## src/rtl/ethernet_icmp_request_receiver.sv

```systemverilog
// ethernet_icmp_request_receiver: deserializes an ICMP echo request frame into header/payload vectors.
// Define ICMP_RX_IP_CSUM_CHECK_EN to also reject frames whose IPv4 header checksum is wrong.
module ethernet_icmp_request_receiver #(
    parameter int              HEAD_BYTES         = 42,
    parameter int              PAYLOAD_MAX        = 63,
    parameter logic [15:0]     ETHERTYPE_IPV4     = 16'h0800,
    parameter logic [7:0]      IP_PROTO_ICMP      = 8'h01,
    parameter logic [7:0]      ICMP_TYPE_ECHO_REQ = 8'h08
) (
    input  logic         i_clk,
    input  logic         i_reset,
    input  logic [7:0]   i_word,
    input  logic         i_valid,
    output logic [399:0] o_icmp_request_head,
    output logic [503:0] o_icmp_request_payload,
    output logic [5:0]   o_icmp_request_payload_size,
    output logic         o_icmp_request_ready,
    output logic         o_drop
);
    localparam logic [2:0] S_IDLE    = 3'd0;
    localparam logic [2:0] S_HEAD    = 3'd1;
    localparam logic [2:0] S_PAYLOAD = 3'd2;
    localparam logic [2:0] S_DROP    = 3'd3;
    localparam logic [2:0] S_DONE    = 3'd4;
    localparam logic [5:0] HEAD_LAST = 6'(HEAD_BYTES - 1);
    localparam logic [5:0] PAY_MAX   = 6'(PAYLOAD_MAX);

    logic [2:0]   r_state;
    logic [5:0]   r_head_cnt;
    logic [5:0]   r_pay_cnt;
    logic [399:0] r_head_cap;
    logic [503:0] r_pay_cap;
    logic         r_bad;
    logic         r_rej;
    logic         w_start;
    logic         w_byte_bad;
    logic         w_csum_ok;
    logic         w_accept;

    assign w_start = i_valid && (r_state == S_IDLE || r_state == S_DONE);
    // Field checks run as the bytes stream past, so the vectors are never re-read.
    assign w_byte_bad = (r_head_cnt == 6'd12 && i_word != ETHERTYPE_IPV4[15:8]) ||
                        (r_head_cnt == 6'd13 && i_word != ETHERTYPE_IPV4[7:0]) ||
                        (r_head_cnt == 6'd23 && i_word != IP_PROTO_ICMP) ||
                        (r_head_cnt == 6'd34 && i_word != ICMP_TYPE_ECHO_REQ);
    assign w_accept = !r_bad && !r_rej && w_csum_ok;

`ifdef ICMP_RX_IP_CSUM_CHECK_EN
    logic [16:0] r_csum;
    logic [16:0] w_csum_add;
    logic [16:0] w_csum_sum;
    logic [15:0] w_csum_fold;
    assign w_csum_add  = r_head_cnt[0] ? {9'd0, i_word} : {1'b0, i_word, 8'd0};
    assign w_csum_sum  = {1'b0, r_csum[15:0]} + {16'd0, r_csum[16]} + w_csum_add;
    assign w_csum_fold = r_csum[15:0] + {15'd0, r_csum[16]};
    assign w_csum_ok   = w_csum_fold == 16'hFFFF;
    always_ff @(posedge i_clk or posedge i_reset) begin
        if (i_reset)
            r_csum <= '0;
        else if (w_start)
            r_csum <= '0;
        else if (r_state == S_HEAD && i_valid && r_head_cnt >= 6'd14 && r_head_cnt <= 6'd33)
            r_csum <= w_csum_sum;
    end
`else
    assign w_csum_ok = 1'b1;
`endif

    always_ff @(posedge i_clk or posedge i_reset) begin
        if (i_reset) begin
            r_state                     <= S_IDLE;
            r_head_cnt                  <= '0;
            r_pay_cnt                   <= '0;
            r_head_cap                  <= '0;
            r_pay_cap                   <= '0;
            r_bad                       <= 1'b0;
            r_rej                       <= 1'b0;
            o_icmp_request_head         <= '0;
            o_icmp_request_payload      <= '0;
            o_icmp_request_payload_size <= '0;
            o_icmp_request_ready        <= 1'b0;
            o_drop                      <= 1'b0;
        end else begin
            o_icmp_request_ready <= 1'b0;
            o_drop               <= 1'b0;
            if (r_state == S_DONE) begin
                o_icmp_request_ready <= w_accept;
                o_drop               <= !w_accept;
                if (w_accept) begin
                    o_icmp_request_head         <= r_head_cap;
                    o_icmp_request_payload      <= r_pay_cap;
                    o_icmp_request_payload_size <= r_pay_cnt;
                end
            end
            if (w_start) begin
                r_state    <= S_HEAD;
                r_head_cnt <= 6'd1;
                r_pay_cnt  <= '0;
                r_head_cap <= {i_word, 392'd0};
                r_pay_cap  <= '0;
                r_bad      <= 1'b0;
                r_rej      <= 1'b0;
            end else begin
                case (r_state)
                    S_HEAD: begin
                        if (i_valid) begin
                            r_head_cap[399 - 8*int'(r_head_cnt) -: 8] <= i_word;
                            r_head_cnt <= r_head_cnt + 6'd1;
                            r_bad      <= r_bad | w_byte_bad;
                            if (r_head_cnt == HEAD_LAST)
                                r_state <= S_PAYLOAD;
                        end else begin
                            r_rej   <= 1'b1;
                            r_state <= S_DONE;
                        end
                    end
                    S_PAYLOAD: begin
                        if (!i_valid)
                            r_state <= S_DONE;
                        else if (r_pay_cnt == PAY_MAX) begin
                            r_rej   <= 1'b1;
                            r_state <= S_DROP;
                        end else begin
                            r_pay_cap[503 - 8*int'(r_pay_cnt) -: 8] <= i_word;
                            r_pay_cnt <= r_pay_cnt + 6'd1;
                        end
                    end
                    S_DROP:  r_state <= i_valid ? S_DROP : S_DONE;
                    default: r_state <= S_IDLE;
                endcase
            end
        end
    end
endmodule

```

## config.mk

```make
export PLATFORM = asap7
export DESIGN_NAME = ethernet_icmp_request_receiver
export DESIGN_NICKNAME = d
export VERILOG_FILES = /design/src/rtl/ethernet_icmp_request_receiver.sv
export SDC_FILE = /design/constraint.sdc
export NUM_CORES = 2
export LEC_CHECK = 0
export BUFFER_PORTS_ARGS = -buffer_cell BUFx4_ASAP7_75t_R
export CAP_MARGIN = 5
export CORE_ASPECT_RATIO = 0.5
export CORE_MARGIN = 1.5
export CORE_UTILIZATION = 60
export CORNER = TC
export DETAILED_ROUTE_END_ITERATION = 6
export GPL_TIMING_DRIVEN = 1
export HOLD_SLACK_MARGIN = 8.0
export PLACE_DENSITY = 0.86
export SETUP_SLACK_MARGIN = 30.0
export SKIP_LAST_GASP = 1
export SYNTH_ARGS = -nofsm -noshare
export SYNTH_HDL_FRONTEND = slang
export SYNTH_SLANG_ARGS = --single-unit
```

## constraint.sdc

```tcl
# times in ps, capacitances in fF
create_clock -name i_clk -period 6140 [get_ports i_clk]
set_input_delay 614 -clock i_clk [delete_from_list [all_inputs] [get_ports i_clk]]
set_output_delay 614 -clock i_clk [all_outputs]
set_load 5 [all_outputs]
```

* Word level (Yosys, flattened, before mapping) *
Cells that the tools add are included.

word-level totals
  flip-flop bits (word level) = 1833
  bits of input ports = 11
  output and inout bits = 912
  word-level logic and storage cells = 98

cells by class
  add/subtract/negate cells = 6
  equality and inequality tests = 18
  shift operators = 4
  mux-type cells = 33
  bitwise gates (word level) = 1
  reduce and logical (&&, ||, !) cells = 24

operator list
  kind                        number
  $mux W504                   4
  $mux W400                   3
  $shift A8 B33 Y511 const A  1
  $shiftx A8 B33 Y511         1
  $bwmux W504                 1
  $shift A8 B33 Y407 const A  1
  $shiftx A8 B33 Y407         1
  $bwmux W400                 1
  $neg A10 Y33                2
  $mux W6                     7
  $sub A9 B9 Y10 const A      2
  $eq A6 B6 Y1 const B        3
  $mux W3                     6
  $add A6 B1 Y6 const B       2
  $eq A6 B4 Y1 const B        2
  $mux W1                     9
  $ne A3 B3 Y1 const B        3
  $pmux W3 S3                 1
  $ne A4 B4 Y1 const B        2
  $ne A8 B1 Y1 const B        1
  $ne A8 B4 Y1 const B        1
  $reduce_bool A8 Y1          1
  $eq A3 B2 Y1 const B        2
  $eq A6 B5 Y1 const B        1
  other kinds (14)            28

* Logic depth before layout (Yosys ltp) *
  word-level depth = 9
  gate-level depth with buffers = 9
  gate-level depth less buffers = 5

* Worst setup path before layout *
OpenSTA, ideal clock, no wires.

  path kind = input-to-reg
  start = input port i_valid
  end = register r_pay_cap[440]
  library setup time = 19.7 ps
  arrival time = 861.1 ps
  required time = 6120.3 ps
  slack = 5259.1 ps
  stages = 9
  path buffers = 4
  cells stage by stage = BUFx3 NAND2x1 OR4x1 BUFx2 OR4x1 BUFx3 BUFx2 NAND2x1 OA211x2

between the ends
  longest elaborated chain between the ends = 3
  elaborated cells on any way between the ends = 6
  those cells by class = eq/ne: 1; mux: 1; reduce/logical: 4

RTL lines
  item                                                                 RTL line  text
  from (decl)                                                          13        input logic i_valid,
  $logic_and A1 B1 Y1                                                  40        assign w_start = i_valid && (r_state == S_IDLE || r_state == S_DONE);
  $ne A2 B2 Y1 (no source line) or $reduce_bool A2 Y1 (tied branches)  n/a
  $reduce_and A3 Y1 (no source line)                                   n/a
  to (signal, indexed assignment)                                      124       r_pay_cap[503 - 8*int'(r_pay_cnt) -: 8] <= i_word;
  to (decl)                                                            32        logic [503:0] r_pay_cap;

Parallel ways exist; a longest one is shown, timed or not.
A chain may end at the register's enable or synchronous reset.

* Final worst setup path *
  start = input port i_valid
  end = register r_pay_cap[207]

Same word-level chain as after synthesis.

==> out/metrics.cfg <==
[status]
status = finished with violations
violations = max-slew violations

[setup_path]
crit_family = simple AND/OR/NAND/NOR gates
slowest_stage = NAND3x1
crit_chain = BUFx4 -> NAND3x1 -> BUFx10 -> BUFx24 -> BUFx24 -> AND3x1 -> AND4x1 -> AO21x1
cpPeakStageDelay_ps = 101
critPathBufInv = 4
crit_path_frequent_cell = BUFx24
cp-end-kind = flip-flop
cp.arrival_ps = 1100
crit_path_max_fanout = 97
cp-start-kind = input port
path_class = input port to flip-flop
cp.required_ps = 6221

[timing]
tns_ps = 0
fin_crit_sh_pct = 16.6
finalCriticalPeriod_ps = 1020
slew_violations = 255
setup_viol = 0
tightest_slew_ps = 390
holdWs_ps = 58.1
fin_worst_skew_ps = 14.8
relSlewSlack_pct = -21.8
hold_viol = 0
rsz0062_at_grt = no
max_freq_ghz = 0.981

[clocking]
post-cts-setup-buffers = 0
root_buffer = BUFx16f
insertion_delay_ps = 109
clkSinkCount = 1833
clk_pin_slew_ps = 22
clockBufferDepth = 3
cts_tree = done
ctsResizeCount = 0
htree_num_levels = 3
numCtsBuffers = 82
cts_hold_buf = 0

[floorplan]
core_mm2 = 0.00194
start_util_pct = 60.6
die_area_mm2 = 0.00225
die_x_um = 65.6
rows = 115
pin_count = 923
die_y_um = 34.3

[drt]
wl_m2_mm = 8.36
wl_mm = 31.7
drc_errors = 0
num_vias = 83500
first_pass_iters = 5
detail-route-antenna-nets = 0
wl_m4_mm = 4.87
avgRoutedWirePerCell_um = 3.10
dr_wl_m3_mm = 16.7
vias_per_cell = 8.16
drt_iter0_markers = 2961

[layout]
register_area_um2 = 695
final_cell_mix = DFFASRHQNx1, TIEHIx1, INVx1
final_nets = 9829
area_growth_pct = 17.1
antennaDiodeCount = 0
fin_cells = 10200
multi_input_area_um2 = 390
drive_gt1_share_pct = 24.6
fill_cells = 9034

[global_route]
grt_pass1_wl_mm = 45.5
grt-ovfl-total = 0
grt_use_total_pct = 16.3
grt_pass1_vias = 70700
grt_max_degree = 161

[placed_design]
gp_congestion = 0.614
place_inst = 10100
io_buffer_count = 922
place_hpwl_mm = 22.4

[min_path]
hold_path_class = flip-flop to flip-flop

[synthesis]
synth_seq_cells = 1833
ys_warn_count = 1
avgSynthCellArea_um2 = 0.158
dominantRegCellSynth = DFFASRHQNx1
synth.area.top_cells = DFFASRHQNx1, NAND2x1, OA21x2
synth_seq_area_share_pct = 59.0
synth_cell_types = 40
synth_top_area_share_pct = 59.0
syn_area_mm2 = 0.00118
synthCells = 7427
yosysTopAreaCell = DFFASRHQNx1
synth-async-reset-ratio_pct = 100

[power_and_ir_drop]
leakage_nw = 939
irDropWorstVdd_uv = 606
p_per_area_mw_per_mm2 = 1060

[flow_run]
maxCapViolations = 0

[sequential cells by signal, indices dropped and copies added, names as in the netlist]
signal	cells
r_pay_cnt	6
r_state	3
r_rej	1
o_icmp_request_head	400
r_bad	1
o_icmp_request_ready	1
o_icmp_request_payload_size	6
r_head_cap	400
o_icmp_request_payload	504
r_pay_cap	504
r_head_cnt	6
o_drop	1
[metal layers]
| metal | track usage [%] | part of all wire, % | vias to the layer above |
|---|---|---|---|
| M1 | - | - | 27000 |
| M2 | 34.5 | 26 | 46300 |
| M3 | 35.8 | 53 | 8767 |
| M4 | 4.65 | 15 | 1413 |
| M5 | 5.22 | 5.7 | 25 |
| M6 | 0 | 0.050 | 4 |
| M7 | 0 | 0 | - |
[worst reg2reg max path, stage delays in order, from the launching register on]
cell and delay, ps:
DFFASRHQNx1 112, AND2x2 58, AND4x2 95, BUFx6f 75, BUFx10 157, BUFx6f 196, BUFx6f 120, OA21x2 91
[per-stage QoR]
stage	cell area, µm²	total power (W)	util, %	setup WS (ps)
6_report	1380	0.00147	70.9	5120
5_1_grt	1380	0.00150	70.9	5088
4_1_cts	1380	0.00146	70.8	5187
3_5_place_dp	1330	0.00118	68.5	5074
3_3_place_gp	1330	0.00118	68.5	5072
2_1_floorplan	1260	0.000968	-	361
[logic make-up (layout without fill, tap and decap cells)]
logic type      Yosys count  after routing  synth area share (%)
compound gates         1933           1933                  18.4
simple gates           1912           1912                  14.6
flops                  1833           1833                  59.0
buf+inv                1736           2361                  7.81
xor+xnor                 12             12                 0.165
other cells               1           1833               0.00372
[cell usage after synthesis, types with 37 or more instances]
cell,n
DFFASRHQNx1,1833
INVx1,1213
NAND2x1,1179
OA21x2,974
BUFx2,482
OAI22x1,248
OAI21x1,205
OR3x1,197
AO32x1,194
AND3x1,144
OA211x2,141
AO21x1,135
AND2x2,99
NOR2x1,93
AND4x1,69
OR4x1,38
BUFx3,37
[power by group]
group	internal [W]	leakage (nW)	switching (W)
clock network	0.000158	71.7	0.000122
registers	0.000421	291	0.0000346
logic	0.000299	576	0.000431
[path summary, 6_finish.rpt]
kind / start / end / slack, ps / cells after the start
min: r_pay_cap[72] / r_pay_cap[72] / 58 / 1
min reg2reg: r_pay_cap[72] / r_pay_cap[72] / 58 / 1
max: i_valid / r_pay_cap[207] / 5120 / 8
max reg2reg: r_state[1] / o_icmp_request_payload[44] / 5214 / 7
min in group asynchronous: i_reset / o_icmp_request_head[398] / 548 / 2
max in group asynchronous: i_reset / r_pay_cap[172] / 5156 / 6
[final cells by class]
class | instances | area share [%]
flip-flops and latches | 1833 | 50.4
multi-input cells | 3857 | 28.3
repair buffers | 997 | 7.56
tie cells | 1833 | 5.82
inverters | 1214 | 3.86
clock buffers | 117 | 3.08
well taps | 347 | 0.734
clock inverters | 33 | 0.262
Power figures use the tool's default switching activity.
